==> config.mk <==
export PLATFORM = asap7
export DESIGN_NAME = bram_fifo
export DESIGN_NICKNAME = d
export VERILOG_FILES = /design/src/rtl/bram_fifo.sv
export SDC_FILE = /design/constraint.sdc
export NUM_CORES = 1
export LEC_CHECK = 0
export BUFFER_PORTS_ARGS = -buffer_cell BUFx2_ASAP7_75t_R
export CORE_AREA = 2 2 41.1 41.3
export CORNER = BC
export CTS_CLUSTER_SIZE = 25
export DETAILED_ROUTE_END_ITERATION = 10
export DIE_AREA = 0 0 43.1 43.3
export MAX_ROUTING_LAYER = M5
export PLACE_DENSITY = 0.73
export SYNTH_ARGS = -nofsm -noshare
export SYNTH_HDL_FRONTEND = slang
export SYNTH_SLANG_ARGS = --single-unit
==> constraint.sdc <==
# times in ps, capacitances in fF
create_clock -name clk -period 420 [get_ports clk]
set_input_delay 21 -clock clk [delete_from_list [all_inputs] [get_ports clk]]
set_output_delay 21 -clock clk [all_outputs]
set_load 1 [all_outputs]
==> src/rtl/bram_fifo.sv <==
// ---------------------------------------------------------------------------
// bram_fifo
//   Single-clock FIFO whose storage is one simple dual-port block RAM
//   (bram_dual_port, also defined in this file). The head word is presented
//   straight from the RAM read register. No output flop is added after it.
//
// Ports
//   clk       : single clock, all state on the rising edge
//   rst_n     : synchronous active-low reset
//   in_data   : write word
//   in_valid  : producer offers in_data
//   in_ready  : FIFO accepts a word this cycle (count < NumWords, not in reset)
//   out_data  : head-of-FIFO word (RAM read port output)
//   out_valid : out_data holds a valid word
//   out_ready : consumer takes out_data
//   flush     : synchronous clear of all contents (overrides push/pop)
//   count     : occupancy 0..NumWords (RAM words + presented word)
// ---------------------------------------------------------------------------
module bram_fifo #(
  parameter int WordLengthBits = 8,
  parameter int NumWords       = 128
) (
  input  logic                          clk,
  input  logic                          rst_n,
  input  logic [WordLengthBits-1:0]     in_data,
  input  logic                          in_valid,
  output logic                          in_ready,
  output logic [WordLengthBits-1:0]     out_data,
  output logic                          out_valid,
  input  logic                          out_ready,
  input  logic                          flush,
  output logic [$clog2(NumWords):0]     count
);

  localparam int AW = $clog2(NumWords);
  localparam logic [AW:0]   FULL_COUNT = (AW + 1)'(NumWords);
  localparam logic [AW-1:0] PTR_ONE    = AW'(1);

  logic [AW-1:0] wr_ptr_reg, wr_ptr_next;
  logic [AW-1:0] rd_ptr_reg, rd_ptr_next;
  logic [AW:0]   mem_count_reg, mem_count_next;
  logic          out_valid_reg, out_valid_next;

  logic          push;
  logic          pop;
  logic          load;
  logic          ram_wr_en;
  logic [AW-1:0] ram_rd_addr;

  assign count     = mem_count_reg + {{AW{1'b0}}, out_valid_reg};
  assign in_ready  = (count < FULL_COUNT) & rst_n;
  assign out_valid = out_valid_reg;

  assign push = in_valid & in_ready;
  assign pop  = out_valid_reg & out_ready;

  // Fetch the next word from RAM whenever the output slot is free or is
  // being vacated this cycle.
  assign load = (mem_count_reg != '0) & (~out_valid_reg | pop);

  // When not fetching, keep re-reading the slot of the presented word so the
  // RAM output register holds its value. That slot cannot be overwritten:
  // reaching it would need mem_count = NumWords-1 with out_valid set, which
  // is a full FIFO and therefore in_ready is low.
  assign ram_rd_addr = load ? rd_ptr_reg : (rd_ptr_reg - PTR_ONE);

  // A flushed push is dropped so the RAM is left untouched.
  assign ram_wr_en = push & ~flush;

  always_comb begin
    wr_ptr_next    = wr_ptr_reg;
    rd_ptr_next    = rd_ptr_reg;
    mem_count_next = mem_count_reg;
    out_valid_next = out_valid_reg;

    if (push) begin
      wr_ptr_next = wr_ptr_reg + PTR_ONE;
    end
    if (load) begin
      rd_ptr_next = rd_ptr_reg + PTR_ONE;
    end
    mem_count_next = mem_count_reg + {{AW{1'b0}}, push} - {{AW{1'b0}}, load};

    if (load) begin
      out_valid_next = 1'b1;
    end else if (pop) begin
      out_valid_next = 1'b0;
    end

    if (flush) begin
      wr_ptr_next    = '0;
      rd_ptr_next    = '0;
      mem_count_next = '0;
      out_valid_next = 1'b0;
    end
  end

  always_ff @(posedge clk) begin
    if (!rst_n) begin
      wr_ptr_reg    <= '0;
      rd_ptr_reg    <= '0;
      mem_count_reg <= '0;
      out_valid_reg <= 1'b0;
    end else begin
      wr_ptr_reg    <= wr_ptr_next;
      rd_ptr_reg    <= rd_ptr_next;
      mem_count_reg <= mem_count_next;
      out_valid_reg <= out_valid_next;
    end
  end

  bram_dual_port #(
    .WordLengthBits (WordLengthBits),
    .NumWords       (NumWords)
  ) u_ram (
    .clk     (clk),
    .wr_en   (ram_wr_en),
    .wr_addr (wr_ptr_reg),
    .wr_data (in_data),
    .rd_addr (ram_rd_addr),
    .rd_data (out_data)
  );

endmodule

// ---------------------------------------------------------------------------
// bram_dual_port
//   Simple dual-port RAM: one write port, one read port, registered read
//   (1-cycle latency). A read and a write to the same address on the same
//   edge return the old contents (read-first). Contents are never reset.
//
// Ports
//   clk     : clock
//   wr_en   : write enable
//   wr_addr : write address
//   wr_data : write word
//   rd_addr : read address, sampled every edge
//   rd_data : registered read word
// ---------------------------------------------------------------------------
module bram_dual_port #(
  parameter int WordLengthBits = 8,
  parameter int NumWords       = 128
) (
  input  logic                          clk,
  input  logic                          wr_en,
  input  logic [$clog2(NumWords)-1:0]   wr_addr,
  input  logic [WordLengthBits-1:0]     wr_data,
  input  logic [$clog2(NumWords)-1:0]   rd_addr,
  output logic [WordLengthBits-1:0]     rd_data
);

  logic [WordLengthBits-1:0] mem_reg [NumWords];
  logic [WordLengthBits-1:0] rd_data_reg;

  always_ff @(posedge clk) begin
    if (wr_en) begin
      mem_reg[wr_addr] <= wr_data;
    end
  end

  // Separate process with non-blocking update gives read-first behaviour.
  always_ff @(posedge clk) begin
    rd_data_reg <= mem_reg[rd_addr];
  end

  assign rd_data = rd_data_reg;

endmodule

; ---- Word level (Yosys, flattened, before mapping)
; Memory sizes are Yosys's and may differ from the RTL's. A register that Yosys moved wholly into a read port is not among the register bits.
; Index checks and enable logic that the tools add are counted.
[word_totals]
ram_bits = 1024
register_bits = 23
latch_bits = 0
rom_bits = 0
out_inout_bits = 18
elab_cells = 29
n_memories = 1
in_bits = 13
[classes]
n_bitwise = 9
shift = 0
n_mux = 5
div_mod_pow = 0
n_eq_ne = 0
n_addsub = 6
mul = 0
n_lt_le_gt_ge = 1
reduce_logical = 3
[mem_list]
columns = name, depth, word_bits, read_ports, rd_clocked_by_memory_dff, write_ports, line
row1 = u_ram.mem_reg, 128, 8, 1, 1, 1, 152  ; logic [WordLengthBits-1:0] mem_reg [NumWords];
[ops]
columns = op, count
row1 = $add 8x1->8, 2
row2 = $add 7x1->7 const B, 2
row3 = $lt 8x8->1 const B, 1
row4 = $reduce_bool 8->1, 1
row5 = $sub 8x1->8, 1
row6 = $mux 7, 1
row7 = $sub 7x1->7 const B, 1
row8 = $and 1x1->1, 5
row9 = $mux 1, 4
row10 = $not 1->1, 3
row11 = $reduce_bool 2->1, 1
row12 = $reduce_or 2->1, 1
row13 = $or 1x1->1, 1

; ---- Depth between registers and ports, before layout
; Gate-level depths: netlist of run 1.
[depth]
ltp_word = 7
depth_mapped = 14
ltp_nobuf = 12

; ---- Modules after synthesis
; A second synthesis of run 1 with hierarchy kept.
[hier_totals]
cells_unflattened = 5676
area_unflattened_um2 = 719.552
[modules_own_cells]
columns = mod, n_inst, seq_area_each_um2, cells_each, area_each_um2
row1 = bram_dual_port, 1, 300.931, 5499, 697.361
row2 = bram_fifo, 1, 6.707, 177, 22.191

; ---- Worst setup path before layout of run 1
; OpenSTA, ideal clock, no wires.
[synth_path]
kind = reg-to-reg
from = register mem_count_reg[3]
to = register mem_count_reg[4]
setup_slack_ps = 68.1
stages_incl_launch_ff = 14
arrival_ps = 336.9
n_path_buf = 1
required_ps = 405.0
cell_sequence = DFFHQNx1 BUFx4f OR5x2 OR4x1 XNOR2x2 AND3x1 XNOR2x2 NOR2x1 FAx1 OR4x1 INVx1 AO21x1 XNOR2x2 AND2x2
[synth_via]
elab_chain_len = 6
word_cells_on_any_way = 8
[synth_lines]
columns = item, line
row1 = from (decl), 41  ; logic [AW:0] mem_count_reg, mem_count_next;
row2 = from (signal assigned), 107  ; mem_count_reg <= mem_count_next;
row3 = $add 8x1->8, 50  ; assign count = mem_count_reg + {{AW{1'b0}}, out_valid_reg};
row4 = $lt 8x8->1, 51  ; assign in_ready = (count < FULL_COUNT) & rst_n;
row5 = $and 1x1->1, 51
row6 = $and 1x1->1, 54  ; assign push = in_valid & in_ready;
row7 = $add 8x1->8, 82  ; mem_count_next = mem_count_reg + {{AW{1'b0}}, push} - {{AW{1'b0}}, load};
row8 = $sub 8x1->8 *, 82
; Mark *: on every way between the ends. The rest lies on a longest branch, timed or not.
; A chain may end at the register's enable or synchronous reset.

; ---- Final worst setup path of run 1
[layout_path]
from = register mem_count_reg[2]
to = register u_ram.rd_data_reg[0], in the netlist u_ram.rd_data[0] (read register of u_ram.mem_reg)
[layout_via]
elab_chain_len = 3
[layout_lines]
columns = item, line
row1 = $reduce_bool 8->1, 59  ; assign load = (mem_count_reg != '0) & (~out_valid_reg | pop);
row2 = $and 1x1->1, 59
row3 = $mux 7, 65  ; assign ram_rd_addr = load ? rd_ptr_reg : (rd_ptr_reg - PTR_ONE);
row4 = to (decl), 153  ; logic [WordLengthBits-1:0] rd_data_reg;
; No other way between the ends.

==> run summary, run 1 <==
- **setup violation total in the final timing report** 5
- **flip-flop and latch count after synthesis** 1055
- **Design Power** 16.42 mW
- **cell depth of the worst hold path** 4
- **maximum number of pins on one net before global-route repair** 175
- **area taken by multi-input logic gates** 460.6 um2
- **leftover overflow at the end of global routing** 0
- **clock latency reported for the late side of the worst-skew pair** 90 ps
- **share of final-layout standard cells stronger than drive strength 1** 31.56%
- **f_max** 2285 MHz
- **routed wire length** 20140 um
- **count of cells resized by post-cts repair** 0
- **DR vias/cell** 9.194
- **M4 wire length** 2535 um
- **Post-Place Cells** 6507
- **wire length per cell after detailed routing** 3.031 um
- **final critical path time including I/O delays and setup** 437.7 ps
- **total half-perimeter wirelength after legalization and detailed placement** 12500 um
- **top layer reached by signal wires** M5
- **element type at the critical path start** flop
- **area taken by flip-flops and latches** 307.7 um2
- **post-synthesis cell count** 6727
- **post-route insts no fill** 6647
- **origin of the worst setup path** mem_count_reg[2]
- **power per standard cell area** 19740 mW/mm2
- **Cell Area, Synth** 834.7 um2
- **critical path arrival** 512 ps
- **final hold violation count** 0
- **Post-Syn Nets** 6741
- **outcome** finished, violations left
- **vias in the first global route** 51440
- **Cell Rows** 144
- **synthesized area divided by synthesized cell count** 0.1241 um2
- **Worst slew margin** 6.913%
- **total routing resource utilization after global routing** 16.11%
- **standard cell with the maximum stage delay on the critical path** AND3x1_ASAP7_75t_R
- **Core Footprint** 0.001518 mm2
- **H-tree depth** 2
- **stage delay of the slowest cell on the critical path** 42 ps
- **starting utilization of the core area** 54.99%
- **filler instances** 7469
- **cell depth of the worst flop-to-flop path** 11
- **Die Span Y** 43.30 um
- **launching point of the worst reg2reg path** mem_count_reg[2]
- **Post-layout nets** 6258
- **sequential element share of the synthesized area** 36.85%
- **worst hold-check path type** primary input to flop
- **CTS sink count** 1055
- **Hold Crit Start** in_data[0]
- **die width** 43.10 um
- **data required time at the worst endpoint** 494 ps
- **slew of the pin with the lowest slew margin** 297.9 ps
- **number of violations reported at the end of detailed-routing iteration 0** 1944
- **Root Driver** BUFx8_ASAP7_75t_R
- **worst path cell trace** BUFx3, AND4x1, AO21x2, BUFx6f, BUFx24, AND3x1, OR5x1, AO33x2, OAI21x1, AND4x1, OA211x2
- **share of the clock period used by the worst path after layout** 104.2%
- **failing checks** setup timing
- **Area growth, synth to finish** -0.3685%
- **routed wl M3** 9686 um
- **most common cell type on the critical path** AND4x1_ASAP7_75t_R
- **clock buffer depth** 3
- **Worst Slack Setup Final** -17.71 ps
- **Detailed Routing Iterations Pass 1** 5
- **reported leakage power** 593.5 nW
- **number of pins with negative max-slew slack in the final report** 0
- **flip-flop count of the largest register, all copies and words added** 1024
- **via count** 61110
- **maxcap violations** 0
- **Worst Path Max Fanout** 139
- **Inserted Clock Buffers** 54
- **R2R setup slack** -18 ps
- **category of the worst setup path capture point** flop
- **Remaining DRCs** 0
- **antenna cell count** 0
- **DIE AREA** 0.001866 mm2
- **most instantiated flip-flop cell in the synthesis netlist** DFFHQNx1_ASAP7_75t_R
- **post-synthesis async set-or-reset flop share** 0%
- **distinct cell type count of the synthesized netlist** 38
- **clock tree from TritonCTS** done
- **Clk pin slew, worst setup/hold paths** 17 ps
- **Layout Skew** 12.88 ps
- **post-route setup TNS** -77.83 ps
- **first-pass GRT wire length** 29840 um
- **Detail Route Antenna Nets** 0
- **largest vdd supply drop** 14310 uV
- **yosys warns** 1
- **length of routed wiring on M2** 7534 um
- **ports placed on the boundary** 31
- **count of port buffers added during placement** 30
- **unrepaired setup endpoints after global routing** false
- **WS Path Type** flop to flop
- **RePlAce Congestion** 0.6729
[Yosys cell counts (all sizes together) (13+ instances only)]
cell	number	area [um2]
OAI21	31	3.616
OR3	58	5.074
XNOR2	18	2.887
AND3	1222	106.9
OA211	118	13.76
OR5	258	30.11
AO33	82	11.96
AND5	13	1.516
OA31	31	6.780
AO21	159	13.91
INV	170	7.465
NAND2	1201	105.5
OR2	68	5.949
DFFHQN	1055	307.6
OA33	27	3.937
AND2	289	25.28
BUF	753	59.09
OR4	76	7.757
AND4	35	3.587
OA21	1003	102.4
[area by class of cell]
cell class | instances | share of cell area, %
inverter | 170 | 0.9011
clock inverter | 10 | 0.1420
tap | 361 | 1.266
sequential | 1055 | 36.99
multi-input combinational | 4749 | 55.38
clock buffer | 88 | 2.674
timing repair buffer | 214 | 2.644
[kinds of logic (layout without fill, tap and decap cells)]
| group | after synthesis | after routing | share of synthesized area, % |
|---|---|---|---|
| XOR/XNOR | 25 | 25 | 0.4803 |
| buffers and inverters | 923 | 482 | 7.974 |
| AO/OA/AOI/OAI | 1494 | 1494 | 19.62 |
| adder cells (fa/ha/maj) | 1 | 1 | 0.02445 |
| flip-flops | 1055 | 1055 | 36.85 |
| AND/OR/NAND/NOR | 3229 | 3229 | 35.05 |
[report_power, final]
group | switching, mW | internal (mW) | total, mW
Clock | 1.38 | 1.49 | 2.88
Combinational | 5.85 | 3.70 | 9.55
Sequential | 0.0830 | 3.90 | 3.98
Total | 7.32 | 9.10 | 16.4
[cell usage in the layout, fill, tap and decap left out, types with 6 or more instances in the layout]
cell type,netlist,routed
AND2x2_ASAP7_75t_R,289,289
AND3x1_ASAP7_75t_R,1222,1222
AND4x1_ASAP7_75t_R,34,34
AND5x1_ASAP7_75t_R,13,13
AO21x1_ASAP7_75t_R,159,158
AO221x1_ASAP7_75t_R,8,8
AO31x2_ASAP7_75t_R,12,12
AO33x2_ASAP7_75t_R,82,82
AOI211x1_ASAP7_75t_R,6,6
AOI22x1_ASAP7_75t_R,10,10
BUFx12_ASAP7_75t_R,0,8
BUFx16f_ASAP7_75t_R,0,50
BUFx2_ASAP7_75t_R,577,65
BUFx24_ASAP7_75t_R,0,6
BUFx3_ASAP7_75t_R,126,101
BUFx4f_ASAP7_75t_R,44,18
BUFx6f_ASAP7_75t_R,6,49
DFFHQNx1_ASAP7_75t_R,1055,1054
INVx1_ASAP7_75t_R,169,168
INVx3_ASAP7_75t_R,1,9
NAND2x1_ASAP7_75t_R,1194,1194
NAND2x2_ASAP7_75t_R,7,7
NOR2x1_ASAP7_75t_R,7,7
OA211x2_ASAP7_75t_R,118,118
OA21x2_ASAP7_75t_R,1003,1003
OA31x2_ASAP7_75t_R,31,31
OA33x2_ASAP7_75t_R,27,27
OAI21x1_ASAP7_75t_R,31,31
OR2x2_ASAP7_75t_R,68,68
OR3x1_ASAP7_75t_R,58,58
OR4x1_ASAP7_75t_R,76,76
OR5x1_ASAP7_75t_R,257,257
XNOR2x2_ASAP7_75t_R,18,18
XOR2x2_ASAP7_75t_R,7,7
[timing repair]
item,4_1_cts,5_1_grt
setup endpoints to repair,0,8
setup buffers,0,3
hold buffers,37,1
hold endpoints to repair,261,2
[worst max-delay path, delay by kind of cell (launching register included)]
kind | cells | cell delay (ps)
AO/OA/AOI/OAI | 4 | 100
AND/OR/NAND/NOR | 4 | 128
flip-flops | 1 | 40
buffers and inverters | 3 | 62
[metrics by stage]
step / hold slack, ps / setup WS, ps / instance area, um2 / util (%)
6_report: 5.389 / -17.71 / 831.7 / 54.79
3_5_place_dp: 44.32 / 38.89 / 804.8 / 53.02
2_1_floorplan: 28.75 / 68.10 / 834.7 / -
3_3_place_gp: 44.44 / 42.19 / 804.8 / 53.02
5_1_grt: 1.766 / 8.509 / 831.7 / 54.79
4_1_cts: 0.3385 / 36.21 / 830.9 / 54.74
[layer usage]
layer | track usage [%] | vias to the layer above
M2 | 30.54 | 33930
M4 | 3.063 | 255
M1 | - | 22670
M5 | 1.653 | 0
M7 | - | -
M3 | 24.90 | 4267
M6 | - | 0
[worst paths after layout]
path / to
worst max register to register: u_ram.rd_data[0]
worst min-delay path: u_ram.mem_reg[0][0]
worst min register to register: u_ram.mem_reg[11][1]
worst max-delay path: u_ram.rd_data[0]
No activity file was read; power rests on OpenSTA's default activity.
==> inputs of run 2 (changes only) <==
--- a/config.mk
+++ b/config.mk
@@ -12,7 +12,7 @@
 export DETAILED_ROUTE_END_ITERATION = 10
 export DIE_AREA = 0 0 43.1 43.3
 export MAX_ROUTING_LAYER = M5
-export PLACE_DENSITY = 0.73
+export PLACE_DENSITY = 0.79
 export SYNTH_ARGS = -nofsm -noshare
 export SYNTH_HDL_FRONTEND = slang
 export SYNTH_SLANG_ARGS = --single-unit
==> constraint.sdc (replaced) <==
# times in ps, capacitances in fF
create_clock -name clk -period 420 [get_ports clk]
set_input_delay 126 -clock clk [delete_from_list [all_inputs] [get_ports clk]]
set_output_delay 126 -clock clk [all_outputs]
set_load 1 [all_outputs]
==> run 2 against run 1 <==
Effect of this change: the run still ends with setup timing unresolved; utilization increased by 0.39 points; worst setup slack improved by 1.6 ps; fmax is 0.37% higher; clock power is essentially flat; die area unchanged; routed wire length fell by 3.2%; sequential cell count did not move; sequential power hardly changed; worst hold slack better by 40 ps.
==> run summary, run 2 (synthesis results as in run 1) <==
- **Die Span Y** 43.30 um, unchanged
- **DR vias/cell** 9.137, -0.63%
- **total routing resource utilization after global routing** 15.59%, -0.52 points
- **standard cell with the maximum stage delay on the critical path** DFFHQNx3_ASAP7_75t_R
- **unrepaired setup endpoints after global routing** false
- **flip-flop count of the largest register, all copies and words added** 1024, unchanged
- **Post-layout nets** 6298, +0.64%
- **category of the worst setup path capture point** flop
- **routed wl M3** 9400 um, -3.0%
- **routed wire length** 19500 um, -3.2%
- **maximum number of pins on one net before global-route repair** 161, -8.0%
- **via count** 61070, -0.074%
- **clock tree from TritonCTS** done
- **H-tree depth** 2, unchanged
- **starting utilization of the core area** 54.99%, unchanged
- **stage delay of the slowest cell on the critical path** 82 ps, +40 ps
- **count of cells resized by post-cts repair** 0, unchanged
- **DIE AREA** 0.001866 mm2, unchanged
- **RePlAce Congestion** 0.7050, +4.8%
- **count of port buffers added during placement** 30, unchanged
- **Post-Place Setup Slack** 3.139 ps, -35.75 ps
- **post-route insts no fill** 6684, +0.56%
- **data required time at the worst endpoint** 491 ps, -3 ps
- **number of violations reported at the end of detailed-routing iteration 0** 1826, -6.1%
- **Worst slew margin** 4.115%, -2.8 points
- **Layout Skew** 12.59 ps, -0.2947 ps
- **launching point of the worst reg2reg path** rd_ptr_reg[0]
- **Area growth, synth to finish** 0.3493%
- **Root Driver** BUFx8_ASAP7_75t_R
- **reported leakage power** 600.7 nW, +1.2%
- **length of routed wiring on M2** 7009 um, -7.0%
- **share of the clock period used by the worst path after layout** 103.8%, -0.38 points
- **final hold violation count** 0, unchanged
- **slew of the pin with the lowest slew margin** 306.8 ps, +8.953 ps
- **clock latency reported for the late side of the worst-skew pair** 89 ps, about the same
- **failing checks** setup timing
- **Inserted Clock Buffers** 53, -1.9%
- **f_max** 2293 MHz, +0.37%
- **antenna cell count** 0, unchanged
- **outcome** finished, violations left
- **Post-Place Cells** 6590, +1.3%
- **worst hold-check path type** flop to flop
- **clock buffer depth** 3, unchanged
- **M4 wire length** 2605 um, +2.8%
- **Design Power** 16.71 mW, +1.8%
- **final critical path time including I/O delays and setup** 436.1 ps, -1.607 ps
- **leftover overflow at the end of global routing** 0, unchanged
- **Post-Layout Inst Area** 837.7 um2, +0.72%
- **Post CTS Setup Buffer Count** 0, unchanged
- **worst path cell trace** INVx3, BUFx24, AND2x2, OA21x2, OR5x1, AND5x1, OAI21x1, AO31x2, OA211x2
- **power per standard cell area** 19940 mW/mm2, +1.0%
- **die width** 43.10 um, unchanged
- **Cell Rows** 144, unchanged
- **largest vdd supply drop** 12700 uV, -11%
- **instance area after placement** 814.4 um2, +1.2%
- **CTS sink count** 1055, unchanged
- **critical path arrival** 507 ps, -5 ps
- **Worst Path Max Fanout** 160, +15%
- **number of pins with negative max-slew slack in the final report** 0, unchanged
- **filler instances** 7353, -1.6%
- **ports placed on the boundary** 31, unchanged
- **share of final-layout standard cells stronger than drive strength 1** 31.96%, +0.40 points
- **WS Path Type** flop to flop
- **Detail Route Antenna Nets** 0, unchanged
- **Hold Crit Start** u_ram.mem_reg[38][6]
- **post-cts hold buffer count** 0, -100%
- **total half-perimeter wirelength after legalization and detailed placement** 12590 um, +0.73%
- **origin of the worst setup path** rd_ptr_reg[0]
- **commonest cells after routing, fill and taps aside** AND3x1_ASAP7_75t_R (1222), NAND2x1_ASAP7_75t_R (1194), DFFHQNx1_ASAP7_75t_R (1054)
- **wire length per cell after detailed routing** 2.917 um, -3.8%
- **element type at the critical path start** flop
- **Clk pin slew, worst setup/hold paths** 14 ps, -3 ps
- **Detailed Routing Iterations Pass 1** 5, unchanged
- **commonest non-fill, non-tap cell in the layout** AND3x1_ASAP7_75t_R
- **vias in the first global route** 52360, +1.8%
- **Core Footprint** 0.001518 mm2, unchanged
- **Remaining DRCs** 0, unchanged
- **maxcap violations** 0, unchanged
- **cell class contributing the biggest share of worst-path delay** simple AND/OR/NAND/NOR gates
- **first-pass GRT wire length** 29230 um, -2.0%
- **setup violation total in the final timing report** 5, unchanged
- **Worst Slack Setup Final** -16.10 ps, +1.607 ps
- **worst path bufs/invs** 2, -1
-- run 2: changes by cell type in the layout (fill, tap and decap cells not counted), moves of 2 or more --
cell                delta
BUFx4f_ASAP7_75t_R    -10
BUFx3_ASAP7_75t_R     +37
INVx8_ASAP7_75t_R      -2
INVx5_ASAP7_75t_R      +2
BUFx12_ASAP7_75t_R     +4
BUFx2_ASAP7_75t_R     -38
BUFx6f_ASAP7_75t_R    +44
-- run 2: where the power goes --
| group | leakage [nW] | internal [mW] | switching, mW |
|---|---|---|---|
| clock | 22.6 | 1.50 | 1.37 |
| sequential | 139 | 3.90 | 0.0873 |
| combinational | 439 | 4.06 | 5.80 |
-- run 2: stage by stage --
stage | hold WS [ps] | utilization (%) | setup TNS (ps)
2_1_floorplan | 43.62 | - | 0
3_3_place_gp | 44.37 | 53.65 | 0
3_5_place_dp | 44.36 | 53.65 | 0
4_1_cts | 44.95 | 55.18 | 0
5_1_grt | 45.49 | 55.18 | 0
6_report | 45.02 | 55.18 | -51.99
-- run 2: cell type report --
class	instances	area (um2)	area share, %
Tap cell	361	10.53	1.257
Multi-Input combinational cell	4749	460.6	54.98
Sequential cell	1055	307.7	36.73
Inverter	170	7.494	0.8947
Timing Repair Buffer	255	28.11	3.356
Clock buffer	82	22.00	2.627
Clock inverter	12	1.283	0.1532
-- run 2: worst min-delay path, stage by stage, from the launching register on --
cell and delay, ps:
DFFHQNx1_ASAP7_75t_R 39, NAND2x1_ASAP7_75t_R 7, OA21x2_ASAP7_75t_R 11
-- run 2: per-layer routing --
layer,share of wire (%),vias to the layer above,GRT usage (%)
M7,0,-,-
M6,0,0,-
M5,2.5,0,1.985
M4,13,281,2.769
M3,48,4546,24.23
M2,36,33500,29.21
M1,-,22740,-
-- run 2: final timing paths --
path                          end  slack, ps  cells after the start
max              u_ram.rd_data[7]        -16                      9
min          u_ram.mem_reg[38][6]         45                      2
max reg2reg      u_ram.rd_data[7]        -16                      9
min reg2reg  u_ram.mem_reg[38][6]         45                      2
==> inputs of run 3 (changes only) <==
--- a/config.mk
+++ b/config.mk
@@ -6,13 +6,16 @@
 export NUM_CORES = 1
 export LEC_CHECK = 0
 export BUFFER_PORTS_ARGS = -buffer_cell BUFx2_ASAP7_75t_R
-export CORE_AREA = 2 2 41.1 41.3
+export CORE_AREA = 2 2 40.1 40.3
 export CORNER = BC
 export CTS_CLUSTER_SIZE = 25
 export DETAILED_ROUTE_END_ITERATION = 10
-export DIE_AREA = 0 0 43.1 43.3
+export DIE_AREA = 0 0 42.1 42.3
 export MAX_ROUTING_LAYER = M5
-export PLACE_DENSITY = 0.79
+export PLACE_DENSITY = 0.73
+export SLEW_MARGIN = 0
 export SYNTH_ARGS = -nofsm -noshare
 export SYNTH_HDL_FRONTEND = slang
+export SYNTH_HIERARCHICAL = 1
+export SYNTH_MINIMUM_KEEP_SIZE = 0
 export SYNTH_SLANG_ARGS = --single-unit
==> run 3 against run 2 <==
Effect of this change: fmax increased by 6.7%; count of clock-buffer cells in the layout increased by 4; sequential share of layout area increased by 4.2 points; combinational power increased by 39%; the run now ends clean; utilization decreased by 3.3 points; total power increased by 22%; global-route usage decreased by 1.7 points; final cell count decreased by 11%; synthesized area decreased by 14%.
==> run summary, run 3 <==
- **worst hold-check path type** flop to flop
- **Layout Skew** 10.85 ps, -1.740 ps
- **combinational fraction of design power** 67.0%, +8.0 points
- **power per standard cell area** 27130 mW/mm2, +36%
- **sequential element share of the synthesized area** 42.75%, +5.9 points
- **post-synthesis async set-or-reset flop share** 0%, unchanged
- **Post-layout nets** 5592, -11%
- **via count** 49010, -20%
- **number of pins with negative max-slew slack in the final report** 0, unchanged
- **commonest non-fill, non-tap cell in the layout** DFFHQNx1_ASAP7_75t_R
- **f_max** 2447 MHz, +6.7%
- **end point of the critical path** u_ram/rd_data[1]
- **final hold violation count** 0, unchanged
- **cell depth of the worst flop-to-flop path** 12, +3
- **Detailed Routing Iterations Pass 1** 4, -1
- **critical path arrival** 484 ps, -23 ps
- **Clock Power Share** 13.9%, -3.2 points
- **origin of the worst setup path** mem_count_reg[7]
- **slew of the pin with the lowest slew margin** 202.7 ps, -104.2 ps
- **routed wl M3** 7846 um, -17%
- **leftover overflow at the end of global routing** 0, unchanged
- **share of final-layout standard cells stronger than drive strength 1** 26.04%, -5.9 points
- **antenna cell count** 0, unchanged
- **setup violation total in the final timing report** 0, -5
- **Clk pin slew, worst setup/hold paths** 14 ps, about the same
- **ranking of synthesized cells by instance count** DFFHQNx1_ASAP7_75t_R (1055), AO21x1_ASAP7_75t_R (963), NOR2x1_ASAP7_75t_R (750)
- **clock tree from TritonCTS** done
- **most instantiated flip-flop cell in the synthesis netlist** DFFHQNx1_ASAP7_75t_R
- **worst path cell trace** AND4x1, AO21x1, BUFx6f, XNOR2x2, INVx6, BUFx6f, OA211x2, OR3x1, AO21x1, OA211x2, OA22x2, OA211x2
- **M4 wire length** 1840 um, -29%
- **Worst Path Max Fanout** 28, -83%
- **DIE AREA** 0.001781 mm2, -4.6%
- **starting utilization of the core area** 49.72%, -5.3 points
- **xor and xnor area share after synthesis** 0.5349%, +0.055 points
- **total routing resource utilization after global routing** 13.87%, -1.7 points
- **post-cts hold buffer count** 0, unchanged
- **element type at the critical path start** flop
- **category of the worst setup path capture point** flop
- **first-pass GRT wire length** 24410 um, -17%
- **DR vias/cell** 8.206, -10%
- **complex-gate fraction of the synthesized area** 25.16%, +5.5 points
- **Post-Place Cells** 5877, -11%
- **Die Span Y** 42.30 um, -2.3%
- **reported leakage power** 503.5 nW, -16%
- **most numerous cell in the Yosys netlist** DFFHQNx1_ASAP7_75t_R
- **count of cells resized by post-cts repair** 0, unchanged
- **die width** 42.10 um, -2.3%
- **R2R setup slack** 11 ps, +28 ps
- **synthesized area divided by synthesized cell count** 0.1268 um2, +2.2%
- **largest vdd supply drop** 12910 uV, +1.6%
- **Remaining DRCs** 0, unchanged
- **vias in the first global route** 42220, -19%
- **routed wire length** 16470 um, -16%
- **most common cell type on the critical path** OA211x2_ASAP7_75t_R
- **area share of and/or/nand/nor cells after synthesis** 24.05%, -11 points
- **worst path bufs/invs** 3, +1
- **total half-perimeter wirelength after legalization and detailed placement** 11110 um, -12%
- **Post-Layout Inst Area** 751.1 um2, -10%
- **WS Path Type** flop to flop
- **clock buffer depth** 3, unchanged
- **Post-Syn Nets** 5690, -16%
- **area fraction of the dominant cell type after synthesis** 42.75%, +5.9 points
- **ports placed on the boundary** 31, unchanged
- **logic depth of the worst setup path including buffers** 12, +3
- **Design Power** 20.38 mW, +22%
- **worst flop-to-flop path endpoint** u_ram/rd_data[1]
- **stage delay of the slowest cell on the critical path** 52 ps, -30 ps
- **Reg power frac** 19.1%, -4.8 points
- **distinct cell type count of the synthesized netlist** 36, -5.3%
- **data required time at the worst endpoint** 495 ps, +4 ps
- **count of port buffers added during placement** 30, unchanged
- **Worst slew margin** 36.66%, +33 points
- **main area contributors after synthesis** DFFHQNx1_ASAP7_75t_R (43%), AO21x1_ASAP7_75t_R (12%), NOR2x1_ASAP7_75t_R (9.1%)
- **flip-flop and latch count after synthesis** 1055, unchanged
- **Hold Crit Start** u_ram/mem_reg[30][4]
- **CTS sink count** 1055, unchanged
- **number of violations reported at the end of detailed-routing iteration 0** 1169, -36%
- **flip-flop count of the largest register, all copies and words added** 1024, unchanged
- **RePlAce Congestion** 0.6606, -6.3%
- **share of the clock period used by the worst path after layout** 97.29%, -6.5 points
- **length of routed wiring on M2** 6509 um, -7.1%
- **final critical path time including I/O delays and setup** 408.6 ps, -27.50 ps
- **cell taking the most area after synthesis** DFFHQNx1_ASAP7_75t_R
- **power dissipated by switching net loads** 8.308 mW, +15%
- **yosys warns** 33, +32
- **post-synthesis cell count** 5676, -16%
- **Root Driver** BUFx8_ASAP7_75t_R
- **clock latency reported for the late side of the worst-skew pair** 86 ps, -3 ps
- **Post CTS Setup Buffer Count** 0, unchanged
- **combinational family with the most area after synthesis** compound AO/OA/AOI/OAI gates
- **Internal Power** 12.07 mW, +28%
- **launching point of the worst reg2reg path** mem_count_reg[7]
- **standard cell with the maximum stage delay on the critical path** OA211x2_ASAP7_75t_R
- **Area growth, synth to finish** 4.389%
- **Cell Rows** 141, -2.1%
- **instance area after placement** 728.3 um2, -11%
- **Core Footprint** 0.001447 mm2, -4.7%
- **Inserted Clock Buffers** 52, -1.9%
- **commonest cells after routing, fill and taps aside** DFFHQNx1_ASAP7_75t_R (1055), AO21x1_ASAP7_75t_R (963), NOR2x1_ASAP7_75t_R (749)
- **fraction of power spent switching nets** 40.78%, -2.6 points
- **post-route insts no fill** 5972, -11%
- **outcome** complete, no violations
- **final hold slack** 36.17 ps, -8.845 ps
- **post-synthesis share of cell area spent on full adders, half adders and majority gates** 0.02837%, +0.0039 points
- **cell class contributing the biggest share of worst-path delay** compound AO/OA/AOI/OAI gates
- **wire length per cell after detailed routing** 2.759 um, -5.4%
- **Detail Route Antenna Nets** 0, unchanged
- **maxcap violations** 0, unchanged
- **H-tree depth** 2, unchanged
- **Cell Area, Synth** 719.6 um2, -14%
- **maximum number of pins on one net before global-route repair** 48, -70%
- **unrepaired setup endpoints after global routing** false
-- run 3: cell count changes after synthesis, moves of 95 or more --
cell and delta:
NOR2x1_ASAP7_75t_R +743, OA21x2_ASAP7_75t_R -753, INVx1_ASAP7_75t_R +176, NAND2x1_ASAP7_75t_R -603
AND3x1_ASAP7_75t_R -1056, OA211x2_ASAP7_75t_R +288, BUFx3_ASAP7_75t_R -95, BUFx2_ASAP7_75t_R -104
AO21x1_ASAP7_75t_R +804, AND2x2_ASAP7_75t_R -106, OR5x1_ASAP7_75t_R -253
-- run 3: final cells by class --
| class | count | area, um2 |
|---|---|---|
| timing repair buffer | 363 | 36.92 |
| tap | 353 | 10.29 |
| sequential | 1055 | 307.6 |
| clock inverter | 9 | 0.8311 |
| inverter | 346 | 15.27 |
| fill | 6968 | 696.1 |
| multi-input combinational | 3760 | 358.2 |
| clock buffer | 86 | 22.02 |
-- run 3: metrics by stage --
stage / worst slack, ps / utilization [%] / setup TNS (ps)
after global placement: -46.72 / 50.32 / -358.0
after global routing: 8.417 / 51.90 / 0
final: 11.40 / 51.90 / 0
after CTS: 11.45 / 51.90 / 0
after detailed placement: -49.26 / 50.32 / -378.9
after floorplan: 1.129 / - / 0
-- run 3: metal layers --
metal	vias up	track usage, %	share of wire (%)
M5	0	1.352	1.7
M7	-	-	0
M6	0	-	0
M1	18770	-	-
M4	186	2.240	11
M2	27200	26.86	40
M3	2857	21.36	48
-- run 3: power by group through the flow --
stage                     sequential [mW]  combinational, mW  clock (mW)
final                                3.90               13.7        2.82
after global routing                 3.90               14.0        2.93
after CTS                            3.91               13.5        2.82
after detailed placement             4.04               13.5           0
after global placement               4.04               13.5           0
after floorplan                      4.03               10.1           0
-- run 3: how the worst min path moves through the flow --
stage                                 endpoint  slack [ps]  cells past startpoint
after detailed placement  u_ram/mem_reg[30][4]          36                      1
after global placement    u_ram/mem_reg[30][4]          36                      1
after CTS                 u_ram/mem_reg[30][4]          36                      1
final                     u_ram/mem_reg[30][4]          36                      1
after global routing      u_ram/mem_reg[30][4]          37                      1
after floorplan           u_ram/mem_reg[30][4]          35                      1
-- run 3: cells by family after synthesis --
kind of cell,Yosys count
buffers and inverters,861
AOI/OAI and AO/OA,1771
adders and majority gates,1
xor gates and xnor gates,24
DFF,1055
and+or+nand+nor,1964
